$ cat src/rtl/adder_pipe_nbit.sv
// adder_pipe_nbit
//   Pipelined N-bit adder/subtractor with valid/ready stream handshake.
//   The carry chain is cut into NUM_STAGES registered segments of
//   SEG = BIT_WIDTH/NUM_STAGES bits. Stage k adds segment k using the carry
//   registered by stage k-1; operands and finished low sum bits ride along.
//   The whole pipe advances together (adv), so a stalled output freezes
//   every stage and bubbles are not compressed.
//
//   Optional feature macro: ADDER_SAT_EN
//     defined   -> on signed overflow, sum saturates to 0x7F..F / 0x80..0
//     undefined -> sum wraps modulo 2^BIT_WIDTH
//
// Parameters
//   BIT_WIDTH   operand/result width (multiple of NUM_STAGES)
//   NUM_STAGES  pipeline segments, 1..BIT_WIDTH
// Ports
//   clk        in   rising-edge clock
//   n_rst      in   asynchronous active-low reset
//   a, b       in   operands
//   carry_in   in   carry into bit 0 (add mode only)
//   sub        in   1: a-b (a + ~b + 1), carry_in ignored
//   in_valid   in   operand beat valid
//   in_ready   out  operand beat accepted this cycle
//   sum        out  result
//   carry_out  out  carry out of MSB (sub: 1 = no borrow)
//   overflow   out  signed overflow
//   out_valid  out  result beat valid
//   out_ready  in   consumer accepts result beat
module adder_pipe_nbit #(
   parameter int BIT_WIDTH  = 16,
   parameter int NUM_STAGES = 4
) (
   input  logic                 clk,
   input  logic                 n_rst,
   input  logic [BIT_WIDTH-1:0] a,
   input  logic [BIT_WIDTH-1:0] b,
   input  logic                 carry_in,
   input  logic                 sub,
   input  logic                 in_valid,
   output logic                 in_ready,
   output logic [BIT_WIDTH-1:0] sum,
   output logic                 carry_out,
   output logic                 overflow,
   output logic                 out_valid,
   input  logic                 out_ready
);

   localparam int SEG  = BIT_WIDTH / NUM_STAGES;
   localparam int LAST = NUM_STAGES - 1;

   logic                  adv;

   // Stage registers
   logic [BIT_WIDTH-1:0]  a_q [NUM_STAGES];
   logic [BIT_WIDTH-1:0]  b_q [NUM_STAGES];
   logic [BIT_WIDTH-1:0]  s_q [NUM_STAGES];
   logic [NUM_STAGES-1:0] c_q;
   logic [NUM_STAGES-1:0] v_q;

   // Stage inputs (port side for stage 0, previous register otherwise)
   logic [BIT_WIDTH-1:0]  in_a [NUM_STAGES];
   logic [BIT_WIDTH-1:0]  in_b [NUM_STAGES];
   logic [BIT_WIDTH-1:0]  in_s [NUM_STAGES];
   logic [NUM_STAGES-1:0] in_c;
   logic [NUM_STAGES-1:0] in_v;

   // Next-state values
   logic [BIT_WIDTH-1:0]  a_d [NUM_STAGES];
   logic [BIT_WIDTH-1:0]  b_d [NUM_STAGES];
   logic [BIT_WIDTH-1:0]  s_d [NUM_STAGES];
   logic [NUM_STAGES-1:0] c_d;
   logic [NUM_STAGES-1:0] v_d;
   logic [SEG:0]          seg_sum;

   logic                  msb_cin;

   assign adv      = ~v_q[LAST] | out_ready;
   assign in_ready = adv;

   always_comb begin
      in_a = '{default: '0};
      in_b = '{default: '0};
      in_s = '{default: '0};
      in_c = '0;
      in_v = '0;
      // Subtract is folded in here: invert b and force the stage-0 carry.
      in_a[0] = a;
      in_b[0] = sub ? ~b : b;
      in_c[0] = sub ? 1'b1 : carry_in;
      in_v[0] = in_valid;
      for (int unsigned k = 1; k < NUM_STAGES; k++) begin
         in_a[k] = a_q[k-1];
         in_b[k] = b_q[k-1];
         in_s[k] = s_q[k-1];
         in_c[k] = c_q[k-1];
         in_v[k] = v_q[k-1];
      end
   end

   always_comb begin
      a_d     = '{default: '0};
      b_d     = '{default: '0};
      s_d     = '{default: '0};
      c_d     = '0;
      v_d     = '0;
      seg_sum = '0;
      for (int unsigned k = 0; k < NUM_STAGES; k++) begin
         seg_sum = {1'b0, in_a[k][k*SEG +: SEG]}
                 + {1'b0, in_b[k][k*SEG +: SEG]}
                 + {{SEG{1'b0}}, in_c[k]};
         a_d[k]                = in_a[k];
         b_d[k]                = in_b[k];
         s_d[k]                = in_s[k];
         s_d[k][k*SEG +: SEG]  = seg_sum[SEG-1:0];
         c_d[k]                = seg_sum[SEG];
         v_d[k]                = in_v[k];
      end
   end

   always_ff @(posedge clk or negedge n_rst) begin
      if (!n_rst) begin
         for (int unsigned k = 0; k < NUM_STAGES; k++) begin
            a_q[k] <= '0;
            b_q[k] <= '0;
            s_q[k] <= '0;
         end
         c_q <= '0;
         v_q <= '0;
      end else if (adv) begin
         for (int unsigned k = 0; k < NUM_STAGES; k++) begin
            a_q[k] <= a_d[k];
            b_q[k] <= b_d[k];
            s_q[k] <= s_d[k];
         end
         c_q <= c_d;
         v_q <= v_d;
      end
   end

   // Carry into the MSB is recovered from the MSB sum bit and its operands,
   // so no extra carry needs to be pipelined.
   assign msb_cin   = a_q[LAST][BIT_WIDTH-1] ^ b_q[LAST][BIT_WIDTH-1] ^ s_q[LAST][BIT_WIDTH-1];
   assign overflow  = msb_cin ^ c_q[LAST];
   assign carry_out = c_q[LAST];
   assign out_valid = v_q[LAST];

`ifdef ADDER_SAT_EN
   // On overflow both (post-inversion) operands share a sign; a's MSB picks the rail.
   assign sum = overflow ? {a_q[LAST][BIT_WIDTH-1], {(BIT_WIDTH-1){~a_q[LAST][BIT_WIDTH-1]}}}
                         : s_q[LAST];
`else
   assign sum = s_q[LAST];
`endif

endmodule

$ cat config.mk
export PLATFORM = ihp-sg13g2
export DESIGN_NAME = adder_pipe_nbit
export DESIGN_NICKNAME = d
export VERILOG_FILES = /design/src/rtl/adder_pipe_nbit.sv
export SDC_FILE = /design/constraint.sdc
export NUM_CORES = 1
export LEC_CHECK = 0
export BUFFER_PORTS_ARGS = -buffer_cell sg13g2_buf_2
export CORE_MARGIN = 24
export CORE_UTILIZATION = 55
export CTS_CLUSTER_SIZE = 5
export DETAILED_ROUTE_END_ITERATION = 7
export PLACE_DENSITY_LB_ADDON = 0.25
export SYNTH_ARGS = -nofsm -noshare
export SYNTH_HDL_FRONTEND = slang
export SYNTH_SLANG_ARGS = --single-unit
$ cat constraint.sdc
create_clock -name clk -period 1.1 [get_ports clk]
set_clock_uncertainty 0.05 [all_clocks]
set_input_delay 0.055 -clock clk [delete_from_list [all_inputs] [get_ports clk]]
set_output_delay 0.055 -clock clk [all_outputs]
set_load 0.01 [all_outputs]
* Yosys cells after proc, flatten, opt, wreduce, memory -nomap -nowiden
Index checks and enable logic that the tools add are counted.
** Operators by class
- Div/mod/pow operators :: 0
- Shift operators :: 0
- Reduce and logical (&&, ||, !) cells :: 0
- Mux-type cells :: 2
- $mul :: 0
- Order comparisons :: 0
- Add/sub/neg operators :: 8
- Equal/unequal tests :: 0
- Bitwise operators :: 6
** Operators with widths (count)
- $add A4 B4 Y5 :: 4
- $add A5 B1 Y5 :: 4
- $mux W16 :: 1
- $not A16 Y16 :: 1
- $xor A1 B1 Y1 :: 3
- $mux W1 :: 1
- $not A1 Y1 :: 1
- $or A1 B1 Y1 :: 1
** Word-level totals
- Output and inout port bits :: 20
- Flip-flop bits (word level) :: 176
- Logic and storage cells :: 30
- Memory bits (read-only) :: 0
- RAM bits :: 0
- Memories :: 0
- Bits in latches :: 0
- Input port bits :: 38

* Logic depth before layout (Yosys ltp)
Gate-level depths: netlist (run 1).
- Depth after elaboration :: 4
- Mapped depth :: 7
- Mapped depth without buffers :: 5

* Worst setup path before layout (run 1)
Ideal clock, no wire load.
- Kind :: register -> register
- Start :: register v_q[3]
- End :: register a_q (netlist bit a_d[13])
- Clock period less this slack :: 0.995 ns
- Data arrival time :: 0.823 ns
- Required time :: 0.928 ns
- Setup slack :: 0.105 ns
- Cell stages (with the launch flop) :: 6
- Setup time :: 0.122 ns
- Path buffers :: 3
- Cell sequence :: dfrbpq_1 nor2b_1 buf_2 buf_2 buf_2 mux2_1
** Between the ends
- Word-level cells in the longest chain between the ends :: 2
** Ends and longest elaborated chain
- start, declared :: line 58 : logic [NUM_STAGES-1:0] v_q;
- start signal, assigned :: line 136 : v_q <= v_d;
- $not A1 Y1 :: line 77 : assign adv = ~v_q[LAST] | out_ready;
- $or A1 B1 Y1 :: line 77
- end signal, assigned by index :: line 131 : a_q[k] <= a_d[k];
- end, declared :: line 54 : logic [BIT_WIDTH-1:0] a_q [NUM_STAGES];
No other way between the ends.
A chain may end at the register's enable or synchronous reset.

* Final worst setup path (run 1)
- Start :: register b_q (netlist bit b_d[12])
- End :: register s_q (netlist bit sum[12])
** Between the ends
- Word-level cells in the longest chain between the ends :: 2
** Ends and longest elaborated chain
- start, declared :: line 55 : logic [BIT_WIDTH-1:0] b_q [NUM_STAGES];
- start signal, assigned by index :: line 132 : b_q[k] <= b_d[k];
- $add A4 B4 Y5 :: line 109 : + {1'b0, in_b[k][k*SEG +: SEG]}
- $add A5 B1 Y5 :: line 110 : + {{SEG{1'b0}}, in_c[k]};
- end signal, assigned by index :: line 133 : s_q[k] <= s_d[k];
- end, declared :: line 56 : logic [BIT_WIDTH-1:0] s_q [NUM_STAGES];
No other way between the ends.

==> impl_results.html, run 1 <==
<table>
<tr><th>Metric</th><th>Value</th></tr>
<tr><th colspan="2">Outcome</th></tr>
<tr><td>Run status</td><td>finished with violations</td></tr>
<tr><td>Violations in the final reports</td><td>fanout limit, setup timing</td></tr>
<tr><th colspan="2">Finish</th></tr>
<tr><td>Layout Cells excl Fill</td><td>about 560</td></tr>
<tr><td>Post-route design area</td><td>~10,000 um^2</td></tr>
<tr><td>Inserted Diodes</td><td>0</td></tr>
<tr><td>Most frequent standard cell in the layout excluding fill and tap cells</td><td>dfrbpq_1</td></tr>
<tr><td>Final Util</td><td>71.5%</td></tr>
<tr><td>Share of layout cells above drive strength 1</td><td>19.9%</td></tr>
<tr><td>Number of nets in the final layout</td><td>slightly below 600</td></tr>
<tr><td>Most frequent cells in the layout</td><td>dfrbpq_1 (92), buf_2 (69), mux2_1 (65)</td></tr>
<tr><td>Synth-to-layout area growth</td><td>23.9%</td></tr>
<tr><th colspan="2">Clock tree</th></tr>
<tr><td>Number of clock sinks</td><td>98</td></tr>
<tr><td>Deepest clock path buffer count</td><td>2</td></tr>
<tr><td>Buffer cell driving the clock tree root</td><td>buf_4</td></tr>
<tr><td>Worst-Skew Late Latency</td><td>about 340 ps</td></tr>
<tr><td>TritonCTS clock tree</td><td>built</td></tr>
<tr><td>Cts bufs inserted</td><td>17</td></tr>
<tr><td>CTS H-Tree Depth</td><td>4</td></tr>
<tr><td>Clock-pin slew of the registers on the worst-case setup and hold paths</td><td>40 ps</td></tr>
<tr><th colspan="2">STA</th></tr>
<tr><td>Final setup vio count</td><td>2</td></tr>
<tr><td>Post-layout minimum cycle time</td><td>around 1100 ps</td></tr>
<tr><td>Slew of the pin with the lowest slew margin</td><td>between 200 and 250 ps</td></tr>
<tr><td>Pins over their fanout limit</td><td>1</td></tr>
<tr><td>Sum of negative setup slack</td><td>-30.8 ps</td></tr>
<tr><td>Setup WS post-layout</td><td>-24.6 ps</td></tr>
<tr><td>Max-slew violation count</td><td>0</td></tr>
<tr><td>Unrepaired setup endpoints after global routing</td><td>yes</td></tr>
<tr><td>Hold violation count in the final report</td><td>0</td></tr>
<tr><td>Post-route worst hold slack</td><td>about 29 ps</td></tr>
<tr><td>Post-route clock period utilization</td><td>102%</td></tr>
<tr><td>Peak Freq</td><td>889 MHz</td></tr>
<tr><td>Slew headroom</td><td>90.9%</td></tr>
<tr><th colspan="2">Placed design</th></tr>
<tr><td>Cell count after placement</td><td>470</td></tr>
<tr><td>Worst slack at placement</td><td>-58.9 ps</td></tr>
<tr><td>Final HPWL from detailed placement</td><td>about 9900 um</td></tr>
<tr><td>Number of I/O port buffers</td><td>between 50 and 60</td></tr>
<tr><td>Post-detailed-placement cell area</td><td>roughly 9000 um^2</td></tr>
<tr><td>Weighted congestion reported at the end of routability-driven placement</td><td>0.480</td></tr>
<tr><th colspan="2">GRT</th></tr>
<tr><td>Number of antenna violations at the first check in global routing</td><td>0</td></tr>
<tr><td>First-pass GRT wire length</td><td>between 20,000 and 25,000 um</td></tr>
<tr><td>Total grt overflow</td><td>0</td></tr>
<tr><td>Pin count of the biggest net entering global routing</td><td>17</td></tr>
<tr><td>Vias in the first global route</td><td>3,327</td></tr>
<tr><td>Global Route Usage Sum</td><td>under 10%</td></tr>
<tr><th colspan="2">Drt</th></tr>
<tr><td>Routed Wire Length</td><td>~14,000 um</td></tr>
<tr><td>Vias per cell</td><td>5.83</td></tr>
<tr><td>Per-cell routed wire length</td><td>roughly 25 um</td></tr>
<tr><td>Post-route DRC violation count</td><td>0</td></tr>
<tr><td>Iteration-0 DRC Markers</td><td>around 160</td></tr>
<tr><td>Final antenna-violating net count</td><td>0</td></tr>
<tr><td>Total via count after detailed routing</td><td>3,247</td></tr>
<tr><td>Pre-Repair DR Iteration Count</td><td>4</td></tr>
<tr><th colspan="2">Synthesis</th></tr>
<tr><td>Mean Syn Cell Area</td><td>between 20 and 25 um^2</td></tr>
<tr><td>Seq/Total Area, Yosys</td><td>just under 60%</td></tr>
<tr><td>Post-synthesis sequential element count</td><td>98</td></tr>
<tr><td>Net count after synthesis</td><td>~430</td></tr>
<tr><td>Yosys warnings</td><td>1</td></tr>
<tr><td>Netlist area before placement</td><td>8310 um^2</td></tr>
<tr><td>Unique masters post-synth</td><td>29</td></tr>
<tr><td>Post-synthesis cell count</td><td>between 300 and 400</td></tr>
<tr><td>Post-synth top flop</td><td>dfrbpq_1</td></tr>
<tr><th colspan="2">Die</th></tr>
<tr><td>Die height</td><td>171 um</td></tr>
<tr><td>Tap cell count</td><td>0</td></tr>
<tr><td>Core ar.</td><td>about 14,000 um^2</td></tr>
<tr><td>Number of standard-cell rows in the floorplan</td><td>31</td></tr>
<tr><td>Die Width</td><td>between 150 and 200 um</td></tr>
<tr><td>I/O pins</td><td>58</td></tr>
<tr><td>Total die area</td><td>approximately 30,000 um^2</td></tr>
<tr><td>Starting density of the core</td><td>57.7%</td></tr>
<tr><th colspan="2">Hold path</th></tr>
<tr><td>Worst hold-check path type</td><td>input pin to register</td></tr>
<tr><td>Start point of the worst hold path</td><td>b[0]</td></tr>
<tr><th colspan="2">Power</th></tr>
<tr><td>Lkg Pwr</td><td>between 300 and 400 nW</td></tr>
<tr><td>Power per cell area</td><td>between 1000 and 1500 nW/um^2</td></tr>
<tr><td>Peak ir drop on the vdd network</td><td>around 21 mV</td></tr>
<tr><td>Total power of the final layout</td><td>approximately 13 mW</td></tr>
<tr><th colspan="2">Critical path</th></tr>
<tr><td>Category of the worst setup path capture point</td><td>register</td></tr>
<tr><td>Worst setup startpoint</td><td>b_d[12]$_DFFE_PN0P_</td></tr>
<tr><td>Worst endpoint data arrival time</td><td>1280 ps</td></tr>
<tr><td>Required time at the worst-slack endpoint</td><td>about 1300 ps</td></tr>
<tr><td>Critical R2R Launch</td><td>b_d[12]$_DFFE_PN0P_</td></tr>
<tr><td>Type of the worst setup path</td><td>register to register</td></tr>
<tr><td>Crit-path max FO</td><td>4</td></tr>
<tr><td>CP Launch Type</td><td>register</td></tr>
<tr><th colspan="2">Run</th></tr>
<tr><td>Reported max-cap violation count</td><td>0</td></tr>
</table>
==> synth_stat cells (2+ instances only) <==
cell      instances  area [um^2]
dfrbpq_1         98         4800
mux2_1           65         1180
o21ai_1          42          381
xnor2_1          37          537
nand2_1          35          254
buf_2            17          154
nor2_1           15          109
xor2_1           11          160
a21oi_1          10         90.7
inv_1             8         43.5
nor2b_1           7         63.5
a22oi_1           6         65.1
nor3_1            5         45.4
a21o_1            4         50.8
and2_1            4         36.3
buf_1             4         29.0
and4_1            3         43.5
buf_4             3         43.5
nand2b_1          3         27.2
nand4_1           2         21.8
or2_1             2         18.1
==> state kept, by name, indices dropped and copies added, names as in the netlist <==
name / flops
a_d: 24
a_q: 1
b_d: 24
b_q: 1
c_q: 4
in_s: 24
sum: 16
v_q: 4
==> power by group <==
part	internal (mW)	total, mW	switching, mW
Combinational	2.17	3.71	1.54
Clock	1.14	2.03	0.894
Sequential	6.97	7.68	0.708
Total	10.3	13.4	3.14
==> cells by family (layout without fill, tap and decap cells) <==
kind of cell	after synthesis	after routing	synth area share [%]
compound gates	64	64	7.42
simple gates	80	80	8.10
xor+xnor	48	48	8.39
mux	65	65	14.2
buf+inv	34	202	4.08
flops	98	98	57.8
==> worst max-delay path: stages (launching register included) <==
cell      delay, ps
dfrbpq_2        210
buf_1            70
buf_1            70
buf_1            80
buf_1            70
buf_1            60
buf_1            70
xor2_1          130
xnor2_1          90
o21ai_1          90
==> per-layer routing <==
| metal | global-route usage, % | vias up | wire, um |
|---|---|---|---|
| Metal2 | 16.5 | 1436 | 7690 |
| Metal3 | 9.95 | 69 | 5730 |
| Metal5 | 0 | - | 6 |
| Metal1 | - | 1740 | - |
| Metal4 | 0 | 2 | 278 |
==> path summary, 6_finish.rpt <==
kind / end / slack [ps] / cells past startpoint
hold / removal: in_s[33]$_DFFE_PN0P_ / 30 / 4
min in group asynchronous: c_q[2]$_DFFE_PN0P_ / 300 / 2
max in group asynchronous: sum[11]$_DFFE_PN0P_ / 310 / 4
setup reg to reg: sum[12]$_DFFE_PN0P_ / -20 / 9
hold reg to reg: in_s[21]$_DFFE_PN0P_ / 230 / 2
setup / recovery: sum[12]$_DFFE_PN0P_ / -20 / 9
==> repair_timing <==
action,CTS,global route
gates cloned,0,0
setup endpoints to repair,9,16
hold buffers,33,0
gates resized for setup,5,12
pin swaps,0,15
hold endpoints to repair,33,0
setup buffers,0,25
==> cell type report <==
type | instances | area [um^2]
Clock inverter | 14 | 76.2
Inverter | 8 | 49.0
Sequential cell | 98 | 4810
Clock buffer | 17 | 392
Multi-Input combinational cell | 257 | 3170
Timing Repair Buffer | 163 | 1790
Fill cell | 611 | 4110
Note: power is estimated with default switching activity, not from simulation.
==> inputs of run 2 (changes only) <==
--- a/config.mk
+++ b/config.mk
@@ -7,10 +7,10 @@
 export LEC_CHECK = 0
 export BUFFER_PORTS_ARGS = -buffer_cell sg13g2_buf_2
 export CORE_MARGIN = 24
-export CORE_UTILIZATION = 55
+export CORE_UTILIZATION = 30
 export CTS_CLUSTER_SIZE = 5
 export DETAILED_ROUTE_END_ITERATION = 7
-export PLACE_DENSITY_LB_ADDON = 0.25
+export PLACE_DENSITY = 0.5
 export SYNTH_ARGS = -nofsm -noshare
 export SYNTH_HDL_FRONTEND = slang
 export SYNTH_SLANG_ARGS = --single-unit
==> run 2 against run 1 <==
  * The flow finishes with violations (hold timing, fanout limit)
  * Final cell count decreased by 3.2%
  * Worst setup slack improved by 83 ps
  * First-iteration DRC count decreased by 32%
  * Combinational power decreased by 5.4%
  * Cell area increased by 2.2%
  * Non-clock buffer count decreased by 18
  * Sequential power decreased by 0.8%
  * Via count decreased by 5.3%
  * Register-to-register slack improved by 100 ps
  * Fmax increased by 8.0%
  * Highest routed layer is now Metal4
==> impl_results.html, run 2 (synthesis gave the netlist of run 1 again) <==
<table>
<tr><th>Metric</th><th>Value</th></tr>
<tr><th colspan="2">STA</th></tr>
<tr><td>Max-slew violation count</td><td>0</td></tr>
<tr><td>Sum of negative setup slack</td><td>0 ps</td></tr>
<tr><td>Slew headroom</td><td>roughly nine tenths</td></tr>
<tr><td>Peak Freq</td><td>slightly below 1000 MHz</td></tr>
<tr><td>Final setup vio count</td><td>0</td></tr>
<tr><td>Hold violation count in the final report</td><td>1</td></tr>
<tr><td>Unrepaired setup endpoints after global routing</td><td>yes</td></tr>
<tr><td>Pins over their fanout limit</td><td>1</td></tr>
<tr><td>Slew of the pin with the lowest slew margin</td><td>236 ps</td></tr>
<tr><td>Setup WS post-layout</td><td>58.5 ps</td></tr>
<tr><td>Post-layout minimum cycle time</td><td>~1000 ps</td></tr>
<tr><td>Post-route worst hold slack</td><td>-1.83 ps</td></tr>
<tr><td>Post-route clock period utilization</td><td>between 90% and 100%</td></tr>
<tr><th colspan="2">Finish</th></tr>
<tr><td>Post-route design area</td><td>10,500 um^2</td></tr>
<tr><td>Most frequent cells in the layout</td><td>dfrbpq_1 (96), buf_2 (74), mux2_1 (65)</td></tr>
<tr><td>Layout Cells excl Fill</td><td>~540</td></tr>
<tr><td>Most frequent standard cell in the layout excluding fill and tap cells</td><td>dfrbpq_1</td></tr>
<tr><td>Number of nets in the final layout</td><td>around 570</td></tr>
<tr><td>Inserted Diodes</td><td>0</td></tr>
<tr><td>Share of layout cells above drive strength 1</td><td>a little over a fifth</td></tr>
<tr><td>Synth-to-layout area growth</td><td>26.5%</td></tr>
<tr><td>Final Util</td><td>around two fifths</td></tr>
<tr><th colspan="2">Power</th></tr>
<tr><td>Net Sw Power</td><td>~3.2 mW</td></tr>
<tr><td>Power per cell area</td><td>~1400 nW/um^2</td></tr>
<tr><td>Lkg Pwr</td><td>approximately 1100 nW</td></tr>
<tr><td>Sequential share of power</td><td>a little over half</td></tr>
<tr><td>Peak ir drop on the vdd network</td><td>12.2 mV</td></tr>
<tr><td>Gate power share</td><td>between 20 and 25%</td></tr>
<tr><td>Clk network pwr share</td><td>between 20 and 25%</td></tr>
<tr><td>Net switching fraction of the power</td><td>21.9%</td></tr>
<tr><td>Power Internal</td><td>11.3 mW</td></tr>
<tr><td>Total power of the final layout</td><td>14.4 mW</td></tr>
<tr><th colspan="2">GRT</th></tr>
<tr><td>Total grt overflow</td><td>0</td></tr>
<tr><td>First-pass GRT wire length</td><td>~22,000 um</td></tr>
<tr><td>Number of antenna violations at the first check in global routing</td><td>0</td></tr>
<tr><td>Global Route Usage Sum</td><td>under 10%</td></tr>
<tr><td>Vias in the first global route</td><td>between 3,000 and 4,000</td></tr>
<tr><td>Pin count of the biggest net entering global routing</td><td>17</td></tr>
<tr><th colspan="2">Placed design</th></tr>
<tr><td>Number of I/O port buffers</td><td>57</td></tr>
<tr><td>Final HPWL from detailed placement</td><td>~11,000 um</td></tr>
<tr><td>Weighted congestion reported at the end of routability-driven placement</td><td>0.465</td></tr>
<tr><td>Cell count after placement</td><td>476</td></tr>
<tr><td>Post-detailed-placement cell area</td><td>9150 um^2</td></tr>
<tr><td>Worst slack at placement</td><td>67.7 ps</td></tr>
<tr><th colspan="2">Clock tree</th></tr>
<tr><td>CTS H-Tree Depth</td><td>4</td></tr>
<tr><td>Clock-pin slew of the registers on the worst-case setup and hold paths</td><td>roughly 30 ps</td></tr>
<tr><td>TritonCTS clock tree</td><td>built</td></tr>
<tr><td>Deepest clock path buffer count</td><td>2</td></tr>
<tr><td>Cts bufs inserted</td><td>17</td></tr>
<tr><td>Number of clock sinks</td><td>98</td></tr>
<tr><td>Worst-Skew Late Latency</td><td>~300 ps</td></tr>
<tr><td>Buffer cell driving the clock tree root</td><td>buf_8</td></tr>
<tr><th colspan="2">Drt</th></tr>
<tr><td>Pre-Repair DR Iteration Count</td><td>7</td></tr>
<tr><td>Final antenna-violating net count</td><td>0</td></tr>
<tr><td>Metal2 layer wirelength in the final routing</td><td>around 8000 um</td></tr>
<tr><td>Routed Wire Length</td><td>13,700 um</td></tr>
<tr><td>Iteration-0 DRC Markers</td><td>roughly 110</td></tr>
<tr><td>Total via count after detailed routing</td><td>3,076</td></tr>
<tr><td>Metal3 Routed Length</td><td>approximately 5600 um</td></tr>
<tr><td>Vias per cell</td><td>about 5.7</td></tr>
<tr><td>Post-route DRC violation count</td><td>0</td></tr>
<tr><td>Per-cell routed wire length</td><td>between 20 and 30 um</td></tr>
<tr><td>Amount of wire on Metal4 after detailed routing</td><td>approximately 74 um</td></tr>
<tr><th colspan="2">Die</th></tr>
<tr><td>Tap cell count</td><td>0</td></tr>
<tr><td>Core ar.</td><td>between 20,000 and 30,000 um^2</td></tr>
<tr><td>Die Width</td><td>approximately 210 um</td></tr>
<tr><td>Die height</td><td>between 200 and 250 um</td></tr>
<tr><td>Total die area</td><td>about 46,000 um^2</td></tr>
<tr><td>I/O pins</td><td>58</td></tr>
<tr><td>Starting density of the core</td><td>between 30 and 40%</td></tr>
<tr><td>Number of standard-cell rows in the floorplan</td><td>43</td></tr>
<tr><th colspan="2">Critical path</th></tr>
<tr><td>Category of the worst setup path capture point</td><td>register</td></tr>
<tr><td>Critical-path cell with the highest stage delay</td><td>dlygate4sd3_1</td></tr>
<tr><td>Worst endpoint data arrival time</td><td>approximately 1200 ps</td></tr>
<tr><td>CP Launch Type</td><td>input pin</td></tr>
<tr><td>Cells along the critical path</td><td>dlygate4sd3_1 -&gt; buf_2 -&gt; o21ai_1 -&gt; a21oi_1 -&gt; o21ai_1 -&gt; buf_1 -&gt; a21oi_2 -&gt; nor4_2</td></tr>
<tr><td>Required time at the worst-slack endpoint</td><td>~1200 ps</td></tr>
<tr><td>Type of the worst setup path</td><td>input pin to register</td></tr>
<tr><td>Crit-path max FO</td><td>4</td></tr>
<tr><td>Cell mode on critical path</td><td>o21ai_1</td></tr>
<tr><td>Largest stage delay on the critical path</td><td>between 300 and 400 ps</td></tr>
<tr><th colspan="2">Outcome</th></tr>
<tr><td>Violations in the final reports</td><td>hold timing, fanout limit</td></tr>
<tr><td>Run status</td><td>finished with violations</td></tr>
<tr><th colspan="2">Hold path</th></tr>
<tr><td>Worst hold-check path type</td><td>input pin to register</td></tr>
<tr><th colspan="2">Run</th></tr>
<tr><td>Reported max-cap violation count</td><td>0</td></tr>
</table>
## run 2: cell count changes in the layout (fill, tap and decap cells not counted), sizes merged
cell | before | now
buf | 147 | 133
dlygate4sd3 | 33 | 29
## run 2: cell type report
class / count / area [um^2]
fill: 1645 / 16500
sequential: 98 / 4800
multi-input combinational: 257 / 3180
timing repair buffer: 145 / 1650
clock buffer: 17 / 749
clock inverter: 14 / 76.2
inverter: 8 / 49.0
## run 2: worst paths after layout
check | from | end | slack, ps | cells after the start
setup / recovery | carry_in | in_s[35]$_DFFE_PN0P_ | 60 | 8
max in group asynchronous | n_rst | in_s[3]$_DFFE_PN0P_ | 320 | 4
setup reg to reg | c_q[2]$_DFFE_PN0P_ | sum[15]$_DFFE_PN0P_ | 80 | 5
hold / removal | out_ready | c_q[1]$_DFFE_PN0P_ | -2 | 4
hold reg to reg | in_s[8]$_DFFE_PN0P_ | in_s[8]$_DFFE_PN0P_ | 230 | 2
min in group asynchronous | n_rst | a_d[30]$_DFFE_PN0P_ | 340 | 2
## run 2: power by group through the flow
stage               sequential [mW]  clock, mW  combinational, mW
finish                         7.62       3.30               3.51
global route                   7.78       3.49               3.89
CTS                            7.66       3.37               3.56
detailed placement             7.69          0               3.46
global placement               7.66          0               3.43
floorplan                      7.53          0               2.41
## run 2: layer usage
metal	global-route usage, %	vias to the layer above	share of wire (%)
Metal4	0	0	0.54
Metal1	-	1695	-
Metal3	6.45	20	41
Metal5	0	-	0
Metal2	10.8	1361	58
## run 2: critical path: cells and delay by family
kind	cells	cell delay, ps
and+or+nand+nor	1	140
buffers and inverters	3	580
AOI/OAI and AO/OA	4	380
## run 2: timing repair
action                                 CTS  global route
hold buffers                            29             0
pin swaps                                0             9
setup buffers                            0             3
endpoints found under the hold margin   31             0
setup endpoints to repair                1             5
resized for setup                        4             4
==> inputs of run 3 (changes only) <==
==> constraint.sdc (replaced) <==
create_clock -name clk -period 1.14 [get_ports clk]
set_clock_uncertainty 0.05 [all_clocks]
set_input_delay 0.057 -clock clk [delete_from_list [all_inputs] [get_ports clk]]
set_output_delay 0.057 -clock clk [all_outputs]
set_load 0.01 [all_outputs]
==> run 3 against run 2 <==
  * The flow finishes with violations (fanout limit)
  * Hold slack gained 25 ps
  * Sequential share of layout area decreased by 0.063 points
  * Register-to-register slack got worse by 50 ps
  * Sequential power is 3.3% lower
  * First-iteration DRC count down 3.7%
  * Wire length is 2.6% lower
  * Combinational power fell by 4%
  * Non-clock buffer count is 5 lower
  * Via count decreased by 1.1%
  * Highest routed layer unchanged
==> impl_results.html, run 3 (synthesis gave the netlist of run 1 again) <==
<table>
<tr><th>Metric</th><th>Value</th></tr>
<tr><th colspan="2">Die</th></tr>
<tr><td>Total die area</td><td>between 40,000 and 50,000 um^2</td></tr>
<tr><td>Core ar.</td><td>roughly 27,000 um^2</td></tr>
<tr><td>Die Width</td><td>approximately 210 um</td></tr>
<tr><td>Die height</td><td>between 200 and 250 um</td></tr>
<tr><td>Starting density of the core</td><td>between 30% and 40%</td></tr>
<tr><td>I/O pins</td><td>58</td></tr>
<tr><td>Number of standard-cell rows in the floorplan</td><td>43</td></tr>
<tr><td>Tap cell count</td><td>0</td></tr>
<tr><th colspan="2">Drt</th></tr>
<tr><td>Metal2 layer wirelength in the final routing</td><td>approximately 7500 um</td></tr>
<tr><td>Metal3 Routed Length</td><td>5770 um</td></tr>
<tr><td>Routed Wire Length</td><td>13,400 um</td></tr>
<tr><td>Post-route DRC violation count</td><td>0</td></tr>
<tr><td>Amount of wire on Metal4 after detailed routing</td><td>roughly 82 um</td></tr>
<tr><td>Total via count after detailed routing</td><td>approximately 3,000</td></tr>
<tr><td>Per-cell routed wire length</td><td>25.1 um</td></tr>
<tr><td>Vias per cell</td><td>~5.7</td></tr>
<tr><td>Pre-Repair DR Iteration Count</td><td>4</td></tr>
<tr><td>Final antenna-violating net count</td><td>0</td></tr>
<tr><td>Iteration-0 DRC Markers</td><td>104</td></tr>
<tr><th colspan="2">Clock tree</th></tr>
<tr><td>Cts bufs inserted</td><td>17</td></tr>
<tr><td>Deepest clock path buffer count</td><td>2</td></tr>
<tr><td>Buffer cell driving the clock tree root</td><td>buf_8</td></tr>
<tr><td>Clock-pin slew of the registers on the worst-case setup and hold paths</td><td>about 30 ps</td></tr>
<tr><td>Number of clock sinks</td><td>between 90 and 100</td></tr>
<tr><td>TritonCTS clock tree</td><td>built</td></tr>
<tr><td>CTS H-Tree Depth</td><td>4</td></tr>
<tr><td>Worst-Skew Late Latency</td><td>approximately 310 ps</td></tr>
<tr><th colspan="2">STA</th></tr>
<tr><td>Peak Freq</td><td>about 900 MHz</td></tr>
<tr><td>Post-layout minimum cycle time</td><td>1110 ps</td></tr>
<tr><td>Unrepaired setup endpoints after global routing</td><td>yes</td></tr>
<tr><td>Pins over their fanout limit</td><td>1</td></tr>
<tr><td>Slew headroom</td><td>between 90% and 100%</td></tr>
<tr><td>Hold violation count in the final report</td><td>0</td></tr>
<tr><td>Max-slew violation count</td><td>0</td></tr>
<tr><td>Final setup vio count</td><td>0</td></tr>
<tr><td>Slew of the pin with the lowest slew margin</td><td>between 200 and 250 ps</td></tr>
<tr><td>Post-route clock period utilization</td><td>97.1%</td></tr>
<tr><th colspan="2">GRT</th></tr>
<tr><td>Pin count of the biggest net entering global routing</td><td>17</td></tr>
<tr><td>Global Route Usage Sum</td><td>4.12%</td></tr>
<tr><td>Total grt overflow</td><td>0</td></tr>
<tr><td>First-pass GRT wire length</td><td>about 21,000 um</td></tr>
<tr><td>Number of antenna violations at the first check in global routing</td><td>0</td></tr>
<tr><td>Vias in the first global route</td><td>3,395</td></tr>
<tr><th colspan="2">Finish</th></tr>
<tr><td>Inserted Diodes</td><td>0</td></tr>
<tr><td>Share of layout cells above drive strength 1</td><td>between 20% and 30%</td></tr>
<tr><td>Most frequent standard cell in the layout excluding fill and tap cells</td><td>dfrbpq_1</td></tr>
<tr><td>Synth-to-layout area growth</td><td>26.7%</td></tr>
<tr><td>Most frequent cells in the layout</td><td>dfrbpq_1 (96), buf_2 (68), mux2_1 (65)</td></tr>
<tr><td>Number of nets in the final layout</td><td>560</td></tr>
<tr><td>Final Util</td><td>39.0%</td></tr>
<tr><th colspan="2">Power</th></tr>
<tr><td>Lkg Pwr</td><td>between 1000 and 1500 nW</td></tr>
<tr><td>Total power of the final layout</td><td>between 10 and 15 mW</td></tr>
<tr><td>Power per cell area</td><td>1320 nW/um^2</td></tr>
<tr><td>Peak ir drop on the vdd network</td><td>approximately 16 mV</td></tr>
<tr><th colspan="2">Placed design</th></tr>
<tr><td>Final HPWL from detailed placement</td><td>~10,000 um</td></tr>
<tr><td>Number of I/O port buffers</td><td>57</td></tr>
<tr><td>Weighted congestion reported at the end of routability-driven placement</td><td>between 0.4 and 0.5</td></tr>
<tr><th colspan="2">Critical path</th></tr>
<tr><td>CP Launch Type</td><td>register</td></tr>
<tr><td>Required time at the worst-slack endpoint</td><td>approximately 1300 ps</td></tr>
<tr><td>Worst endpoint data arrival time</td><td>roughly 1200 ps</td></tr>
<tr><td>Type of the worst setup path</td><td>register to register</td></tr>
<tr><td>Category of the worst setup path capture point</td><td>register</td></tr>
<tr><td>Crit-path max FO</td><td>4</td></tr>
<tr><th colspan="2">Hold path</th></tr>
<tr><td>Worst hold-check path type</td><td>input pin to register</td></tr>
<tr><th colspan="2">Outcome</th></tr>
<tr><td>Violations in the final reports</td><td>fanout limit</td></tr>
<tr><td>Run status</td><td>finished with violations</td></tr>
<tr><th colspan="2">Run</th></tr>
<tr><td>Reported max-cap violation count</td><td>0</td></tr>
</table>
## run 3: changes by cell type in the layout (fill, tap and decap cells not counted), sizes merged
| cell | before | now |
|---|---|---|
| buf | 133 | 126 |
| dlygate4sd3 | 29 | 31 |
## run 3: final timing paths
kind                                      from                    to  slack (ps)  cells past startpoint
min in group asynchronous                n_rst   a_d[30]$_DFFE_PN0P_         380                      3
hold reg to reg            in_s[8]$_DFFE_PN0P_    sum[8]$_DFFE_PN0P_         230                      1
hold / removal                       out_ready    c_q[1]$_DFFE_PN0P_          20                      4
max in group asynchronous                n_rst   b_d[39]$_DFFE_PN0P_         340                      4
setup / recovery           b_d[36]$_DFFE_PN0P_  in_s[23]$_DFFE_PN0P_          30                      6
setup reg to reg           b_d[36]$_DFFE_PN0P_  in_s[23]$_DFFE_PN0P_          30                      6
## run 3: layout make-up
type | instances | area, um^2
fill | 1637 | 16500
sequential | 98 | 4800
multi-input combinational | 257 | 3180
timing repair buffer | 140 | 1660
clock buffer | 17 | 749
clock inverter | 14 | 76.2
inverter | 8 | 56.2
## run 3: what timing repair did
item                                    CTS  global route
endpoints found under the setup margin    1            30
pin swaps                                 0             1
hold endpoints to repair                 26             3
setup buffers                             0             3
hold buffers                             26             5
gates resized for setup                   3            14
## run 3: per-layer routing
metal,share of wire [%],vias to the layer above,global-route usage [%]
Metal1,-,1685,-
Metal5,0,-,0
Metal2,56,1340,10.3
Metal3,43,18,6.60
Metal4,0.61,0,0
## run 3: worst max-delay path: stages, from the launching register on
cell and delay (ps):
dfrbpq_1 200, o21ai_1 170, a21o_1 150, nand4_1 170
buf_1 110, xnor2_1 100, o21ai_1 80
## run 3: per-stage QoR
stage / setup TNS, ps / std cells / worst slack (ps) / hold WS, ps / instance area (um^2)
after CTS: 0 / 526 / 29.9 / 5.22 / 10300
after global routing: -29.8 / 534 / -21.9 / 0.0784 / 10500
after global placement: 0 / 469 / 68.9 / 200 / 9070
after detailed placement: 0 / 469 / 42.2 / 201 / 9070
after floorplan: 0 / 389 / 145 / 104 / 8310
final: 0 / 534 / 33.2 / 23.7 / 10500
## run 3: power breakdown
group	switching (mW)	total (mW)	internal [mW]
clock	1.04	3.19	2.14
combinational	1.35	3.37	2.03
sequential	0.645	7.37	6.72
